===== src/rtl/oam_dma.sv =====
// oam_dma: sprite-attribute DMA engine.
// A CPU write to the DMA register at FF46 starts a transfer of DMA_LEN bytes.
// The source is page_reg:00, and pages E0..FF are folded back into C0..DF.
// The destination is FE00. Each byte takes one READ cycle and one WRITE cycle.
module oam_dma #(
  parameter int ADDR_WIDTH = 16,
  parameter int DATA_WIDTH = 8,
  parameter int DMA_LEN    = 160
) (
  input  logic                  clk,
  input  logic                  rst_n,
  input  logic [ADDR_WIDTH-1:0] cpu_addr,
  input  logic [DATA_WIDTH-1:0] cpu_data_in,
  input  logic                  cpu_wr_en,
  input  logic                  cpu_rd_en,
  output logic [DATA_WIDTH-1:0] reg_data_out,
  output logic                  reg_hit,
  output logic [ADDR_WIDTH-1:0] mem_addr,
  output logic [DATA_WIDTH-1:0] mem_wr_data,
  output logic                  mem_rd_en,
  output logic                  mem_wr_en,
  input  logic [DATA_WIDTH-1:0] mem_rd_data,
  output logic                  dma_active,
  output logic                  dma_done
);

  localparam int IDX_W = (DMA_LEN > 1) ? $clog2(DMA_LEN) : 1;
  localparam logic [ADDR_WIDTH-1:0] REG_ADDR   = ADDR_WIDTH'(16'hFF46);
  localparam logic [ADDR_WIDTH-1:0] DEST_BASE  = ADDR_WIDTH'(16'hFE00);
  localparam logic [DATA_WIDTH-1:0] ECHO_LIMIT = DATA_WIDTH'(8'hE0);
  localparam logic [DATA_WIDTH-1:0] ECHO_MASK  = DATA_WIDTH'(8'hDF);
  localparam logic [IDX_W-1:0]      LAST_IDX   = IDX_W'(DMA_LEN - 1);

  typedef enum logic [1:0] {IDLE, START, READ, WRITE} state_t;

  state_t                  r_state;
  state_t                  w_nextState;
  logic [IDX_W-1:0]        r_idx;
  logic [DATA_WIDTH-1:0]   r_pageReg;
  logic [DATA_WIDTH-1:0]   r_dataReg;
  logic                    r_done;

  logic                    w_regWrite;
  logic                    w_regRead;
  logic                    w_lastIdx;
  logic [DATA_WIDTH-1:0]   w_srcPage;
  logic [ADDR_WIDTH-1:0]   w_srcBase;

  assign w_regWrite = cpu_wr_en && (cpu_addr == REG_ADDR);
  assign w_regRead  = cpu_rd_en && (cpu_addr == REG_ADDR);
  assign w_lastIdx  = (r_idx == LAST_IDX);

  // Pages E0..FF would point at echo RAM, so they are mirrored back onto C0..DF
  assign w_srcPage = (r_pageReg < ECHO_LIMIT) ? r_pageReg : (r_pageReg & ECHO_MASK);
  assign w_srcBase = ADDR_WIDTH'({w_srcPage, 8'h00});

  assign reg_data_out = w_regRead ? r_pageReg : '0;
  assign reg_hit      = w_regRead;
  assign dma_done     = r_done;

  // State register
  always_ff @(posedge clk or negedge rst_n) begin
    if (!rst_n) begin
      r_state <= IDLE;
    end else begin
      r_state <= w_nextState;
    end
  end

  // Next-state logic; a register write from any state restarts the transfer
  always_comb begin
    w_nextState = r_state;
    if (w_regWrite) begin
      w_nextState = START;
    end else begin
      case (r_state)
        IDLE:    w_nextState = IDLE;
        START:   w_nextState = READ;
        READ:    w_nextState = WRITE;
        WRITE:   w_nextState = w_lastIdx ? IDLE : READ;
        default: w_nextState = IDLE;
      endcase
    end
  end

  // Page latch, byte index, read-data holding register and completion pulse
  always_ff @(posedge clk or negedge rst_n) begin
    if (!rst_n) begin
      r_idx     <= '0;
      r_pageReg <= '0;
      r_dataReg <= '0;
      r_done    <= 1'b0;
    end else begin
      r_done <= 1'b0;
      if (w_regWrite) begin
        r_pageReg <= cpu_data_in;
        r_idx     <= '0;
      end else if (r_state == WRITE) begin
        if (w_lastIdx) begin
          r_done <= 1'b1;
          r_idx  <= '0;
        end else begin
          r_idx <= r_idx + IDX_W'(1);
        end
      end
      if (r_state == READ) begin
        r_dataReg <= mem_rd_data;
      end
    end
  end

  // Memory bus outputs decoded from the current state only
  always_comb begin
    mem_addr    = '0;
    mem_wr_data = '0;
    mem_rd_en   = 1'b0;
    mem_wr_en   = 1'b0;
    dma_active  = 1'b0;
    case (r_state)
      START: begin
        dma_active = 1'b1;
      end
      READ: begin
        dma_active = 1'b1;
        mem_rd_en  = 1'b1;
        mem_addr   = w_srcBase + ADDR_WIDTH'(r_idx);
      end
      WRITE: begin
        dma_active  = 1'b1;
        mem_wr_en   = 1'b1;
        mem_addr    = DEST_BASE + ADDR_WIDTH'(r_idx);
        mem_wr_data = r_dataReg;
      end
      default: begin
      end
    endcase
  end

endmodule

===== config.mk =====
export PLATFORM = ihp-sg13g2
export DESIGN_NAME = oam_dma
export DESIGN_NICKNAME = d
export VERILOG_FILES = /design/src/rtl/oam_dma.sv
export SDC_FILE = /design/constraint.sdc
export NUM_CORES = 1
export LEC_CHECK = 0
export BUFFER_PORTS_ARGS = -buffer_cell sg13g2_buf_2
export CORE_MARGIN = 20
export CORE_UTILIZATION = 35
export DETAILED_ROUTE_END_ITERATION = 16
export PLACE_DENSITY_LB_ADDON = 0.15
export SYNTH_ARGS = -nofsm -noshare
export SYNTH_HDL_FRONTEND = slang
export SYNTH_SLANG_ARGS = --single-unit

===== constraint.sdc =====
create_clock -name clk -period 1.2 [get_ports clk]
set_input_delay 0 -clock clk [delete_from_list [all_inputs] [get_ports clk]]
set_output_delay 0 -clock clk [all_outputs]
set_load 0.1 [all_outputs]

==> results of run 1 <==
-- stage by stage --
step           instances  cell area, um^2
6_report             245             3640
5_1_grt              245             3640
4_1_cts              244             3610
3_5_place_dp         223             3290
3_3_place_gp         223             3290
2_1_floorplan        143             2530
-- state kept, by name, summed over array words and instances (netlist names) --
signal     cells
dma_done       1
r_dataReg      8
r_idx          8
r_pageReg      8
r_state        2
-- cell families after synthesis --
group | Yosys count | synth area share
compound gates | 13 | 0.0469
simple gates | 61 | 0.222
xor+xnor | 5 | 0.0289
flops | 27 | 0.526
buf+inv | 21 | 0.0613
mux | 16 | 0.115
-- power by group through the flow --
stage                     Combinational (mW)  Clock [mW]  Sequential (mW)
after floorplan                        0.373           0             1.32
final                                  0.537       0.331             1.32
after global placement                 0.487           0             1.33
after global routing                   0.566       0.376             1.32
after CTS                              0.537       0.345             1.32
after detailed placement               0.505           0             1.33
-- critical path: stages (launching register included) --
cell      delay (ps)
dfrbpq_1         250
nand4_1          260
buf_1            160
nor3_1           120
xnor2_1          100
nor2_1            80
-- placed cells by master, fill, tap and decap left out --
cell type / instances
o21ai_1: 9
nor3_1: 3
a21oi_1: 4
nor4_2: 1
buf_1: 15
xor2_1: 1
xnor2_1: 4
dlygate4sd3_1: 16
buf_4: 7
and2_2: 9
or3_1: 1
mux2_1: 16
nand2_1: 3
nand4_1: 4
nor2_1: 11
and2_1: 18
nor2b_1: 5
inv_1: 14
buf_16: 2
nor4_1: 3
dfrbpq_1: 27
nand3_1: 1
or2_1: 2
buf_2: 69
-- per-layer routing --
layer	GRT usage	vias to the layer above
Metal5	0	-
Metal4	0	0
Metal3	0.0904	25
Metal2	0.136	560
Metal1	-	694
-- what timing repair did --
item,CTS,global route
endpoints found under the setup margin,1,2
hold buffers,15,1
gates resized for setup,1,2
hold endpoints to repair,15,1
setup buffers,0,0
-- cell type report --
class	count	share of cell area
Clock buffer	5	0.0199
Inverter	13	0.0194
Sequential cell	27	0.363
Clock inverter	1	0.00149
Multi-Input combinational cell	95	0.289
Timing Repair Buffer	104	0.306
-- worst min path at each step --
stage	slack, ps	to	from	depth (start not counted)
finish	50	r_idx[5]$_DFFE_PN0P_	rst_n	1
global route	50	r_idx[7]$_DFFE_PN0P_	rst_n	1
CTS	0.001	r_dataReg[5]$_DFFE_PN0P_	mem_rd_data[5]	2
detailed placement	190	r_dataReg[1]$_DFFE_PN0P_	mem_rd_data[1]	2
global placement	190	r_pageReg[3]$_DFFE_PN0P_	cpu_data_in[3]	2
floorplan	100	dma_done$_DFF_PN0_	rst_n	0
==> impl_metrics.toml, run 1 <==
[finish]
fin_nets = 282
antenna_cells = 0
ff_latch_area_mm2 = 0.00132
area_growth_pct = 44.8
multi_input_area_mm2 = 0.00105
fillers = 383
final_util = 0.543
drive_gt1_frac = 0.359

[power]
p_int_mw = 1.62
p_switching_mw = 0.567
p_total_mw = 2.19
p_leak_nw = 218
p_per_area_mw_per_mm2 = 600
ir_drop_mv = 3.23
p_sw_frac = 0.259
pwr-share-comb = 0.246
p_seq_frac = 0.603
pwr-share-clk = 0.151

[clocking]
clock-root-buffer = "buf_4"
clockBufferDepth = 2
clkTransAtPathRegs_ps = 40
h-tree-depth = 2
cts_tree = "built"
clock-sinks = 27
numCtsBuffers = 5
clkLatencyLatePin_ps = 190

[hold_path]
hold_class = "in2async"

[drt]
highest_layer = "Metal4"
vias = 1279
wl_metal2_mm = 3.38
drtIter0Drc = 31
drc = 0
drt-total-wl_mm = 6.23
route.detailed.vias_per_inst = 5.22
drtPass1Iterations = 4
wl_metal4_um = 78
wl_per_cell_um = 25.4
routed-wl-metal3_mm = 2.78
ant_nets = 0

[status]
status = "finished, final reports clean"

[timing]
fin_setup_tns_ps = 0
worst_slack_ps = 101
hold_viol = 0
drv_fanout = 0
worstMarginPinSlew_ps = 240
finalSetupViolCount = 0
slew_violations = 0
timing.hold.ws_ps = 50.1
rsz0062_at_grt = "false"
fmax_mhz = 910
slew_headroom = 0.904
clock_skew_ps = 5.64
fin_crit_ps = 1100
fin_crit_sh = 0.916

[floorplanning]
taps = 0
die_y_um = 125
pin_count = 73
core_mm2 = 0.00671
rows = 21
initial_core_util = 0.375
dieWidth_um = 125
die-area_mm2 = 0.0156

[grt]
antenna_found_initial = 0
grt_max_degree = 9
grt_usage = 0.0552
grt_pass1_vias = 1426
grt_pass1_wl_mm = 9.46
overflow = 0

[place]
gp_congestion = 0.604
place_worst_setup_slack_ps = 78.6
numPortBuffers = 72
dp_hpwl_mm = 5.06

[synth]
avgSynthCellArea_um2 = 17.6
ys_types = 22
syn_area_mm2 = 0.00251
ys_warn_count = 1
synth_top_cell_by_area = "dfrbpq_1"
ys_ff_latch = 27
yosysSeqAreaShare = 0.526
yosys-top-cells-count = "and2_1, dfrbpq_1, mux2_1"
netlist_instances = 143
synth_nets = 179
synth.area.top_cells = "dfrbpq_1, mux2_1, and2_1"
yosys.area.top_type_share = 0.526
synthFlopType = "dfrbpq_1"

[worst_setup_path]
r2r_end = "r_idx[4]$_DFFE_PN0P_"
cp.arrival_ps = 1160
r2r-start = "r_state[0]$_DFF_PN0_"
cp-startpoint = "r_state[0]$_DFF_PN0_"
crit_type = "reg2reg"
start_kind = "flop"
critPathRequiredTime_ps = 1260
endpoint_kind = "flop"
crit_end = "r_idx[4]$_DFFE_PN0P_"
worstRegToRegCells = 5
crit_fanout = 7
rrSetupSlack_ps = 100

[flow_run]
maxCapViolCount = 0
No activity file was read; power rests on OpenSTA's default activity.
==> run 2, diff against run 1 <==
--- a/constraint.sdc
+++ b/constraint.sdc
@@ -3,2 +3,2 @@
 set_output_delay 0 -clock clk [all_outputs]
-set_load 0.1 [all_outputs]
+set_load 0.02 [all_outputs]
==> run 2 against run 1 <==
  * Wire length is 2.7% lower
  * Largest cell class unchanged
  * Sequential share of layout area rose by 1.3 points
  * Die area unchanged
==> impl_metrics.toml, run 2 (synthesis results as in run 1) <==
[grt]
grt_pass1_wl_mm = 9.04
grt_pass1_vias = 1405
overflow = 0
antenna_found_initial = 0
grt_max_degree = 9
grt_usage = 0.0529

[timing]
fin_crit_ps = 1080
drv_fanout = 0
rsz0062_at_grt = "false"
hold_viol = 0
slew_violations = 0
fin_crit_sh = 0.903
worst_slack_ps = 117
clock_skew_ps = 3.25
slew_headroom = 0.888
fmax_mhz = 923
fin_setup_tns_ps = 0
finalSetupViolCount = 0
worstMarginPinSlew_ps = 280

[floorplanning]
rows = 21
dieWidth_um = 125
die_y_um = 125
taps = 0
core_mm2 = 0.00671
die-area_mm2 = 0.0156
pin_count = 73
initial_core_util = 0.375

[finish]
antenna_cells = 0
final_cells = 242
fin_nets = 279
final_common_cell = "buf_2"
drive_gt1_frac = 0.335
area_growth_pct = 39.8
fillers = 391
reg_top3 = "r_dataReg x8, r_idx x8, r_pageReg x8"
final_util = 0.524
final_cell_mix = "buf_2, and2_1, dfrbpq_1"

[clocking]
postCtsSetupRepairBufs = 0
clock-root-buffer = "buf_4"
clock-sinks = 27
cts_tree = "built"
clkTransAtPathRegs_ps = 50
numCtsBuffers = 5
h-tree-depth = 2
clkLatencyLatePin_ps = 190
clockBufferDepth = 2

[place]
dp_hpwl_mm = 4.96
dp.cells = 221
gp_congestion = 0.603
numPortBuffers = 72
place_worst_setup_slack_ps = 102

[drt]
ant_nets = 0
drtPass1Iterations = 4
vias = 1237
route.detailed.vias_per_inst = 5.11
wl_per_cell_um = 25.1
drc = 0
drtIter0Drc = 47
drt-total-wl_mm = 6.06

[power]
p_per_area_mw_per_mm2 = 563
p_leak_nw = 223
ir_drop_mv = 5.52

[worst_setup_path]
crit_fanout = 8
critPathRequiredTime_ps = 1200
start_kind = "flop"
cp_slowest_stage_delay_ps = 250
endpoint_kind = "primary output"
crit_type = "reg2out"
slowest_stage = "dfrbpq_1"
crit_top_cell = "buf_2"
cp.arrival_ps = 1080
cp_cell_sequence = "buf_2 -> and2_1 -> buf_2 -> and2_1 -> buf_2"

[status]
status = "finished, final reports clean"

[flow_run]
maxCapViolCount = 0

[hold_path]
hold_class = "in2reg"
==> run 2: cell type report <==
class / count / area (um^2) / area share
Clock buffer: 5 / 72.6 / 0.0207
Clock inverter: 1 / 5.44 / 0.00155
Sequential cell: 27 / 1320 / 0.376
Inverter: 13 / 70.8 / 0.0201
Multi-Input combinational cell: 95 / 1040 / 0.295
Timing Repair Buffer: 101 / 1010 / 0.286
==> run 2: through the flow <==
step	hold slack [ps]	power, mW	area (um^2)
2_1_floorplan	97.0	1.50	2510
3_3_place_gp	189	1.63	3190
3_5_place_dp	192	1.64	3190
4_1_cts	1.25	2.00	3480
5_1_grt	2.81	2.06	3510
6_report	14.9	1.98	3510
==> run 2: metal layers <==
layer,wire length (um),track usage,vias to the layer above
Metal4,101,0.00181,0
Metal3,2690,0.0870,16
Metal2,3270,0.128,534
Metal1,-,-,687
Metal5,0,0,-
==> run 2: final timing paths <==
path | from | slack (ps) | cells after the start | end
max reg2reg | r_state[1]$_DFF_PN0_ | 140 | 4 | dma_done$_DFF_PN0_
max in group asynchronous | rst_n | 880 | 2 | r_idx[7]$_DFFE_PN0P_
min | mem_rd_data[1] | 10 | 2 | r_dataReg[1]$_DFFE_PN0P_
min in group asynchronous | rst_n | 20 | 1 | r_idx[2]$_DFFE_PN0P_
max | r_state[1]$_DFF_PN0_ | 120 | 5 | mem_wr_data[7]
min reg2reg | r_dataReg[6]$_DFFE_PN0P_ | 320 | 1 | r_dataReg[6]$_DFFE_PN0P_
==> run 2: report_power, final <==
group          switching, mW  internal [mW]
Sequential            0.0338           1.28
Combinational          0.156          0.176
Clock                  0.177          0.156
==> run 2: what timing repair did <==
| action | CTS | global route |
|---|---|---|
| resized for setup | 1 | 1 |
| pin swaps | 0 | 0 |
| endpoints found under the setup margin | 1 | 8 |
| hold buffers | 13 | 2 |
| endpoints found under the hold margin | 13 | 2 |
==> run 2: critical path: cells and delay by family (launching register included) <==
| kind | cells | cell delay [ps] |
|---|---|---|
| simple gates | 2 | 260 |
| flops | 1 | 250 |
| buf+inv | 3 | 390 |
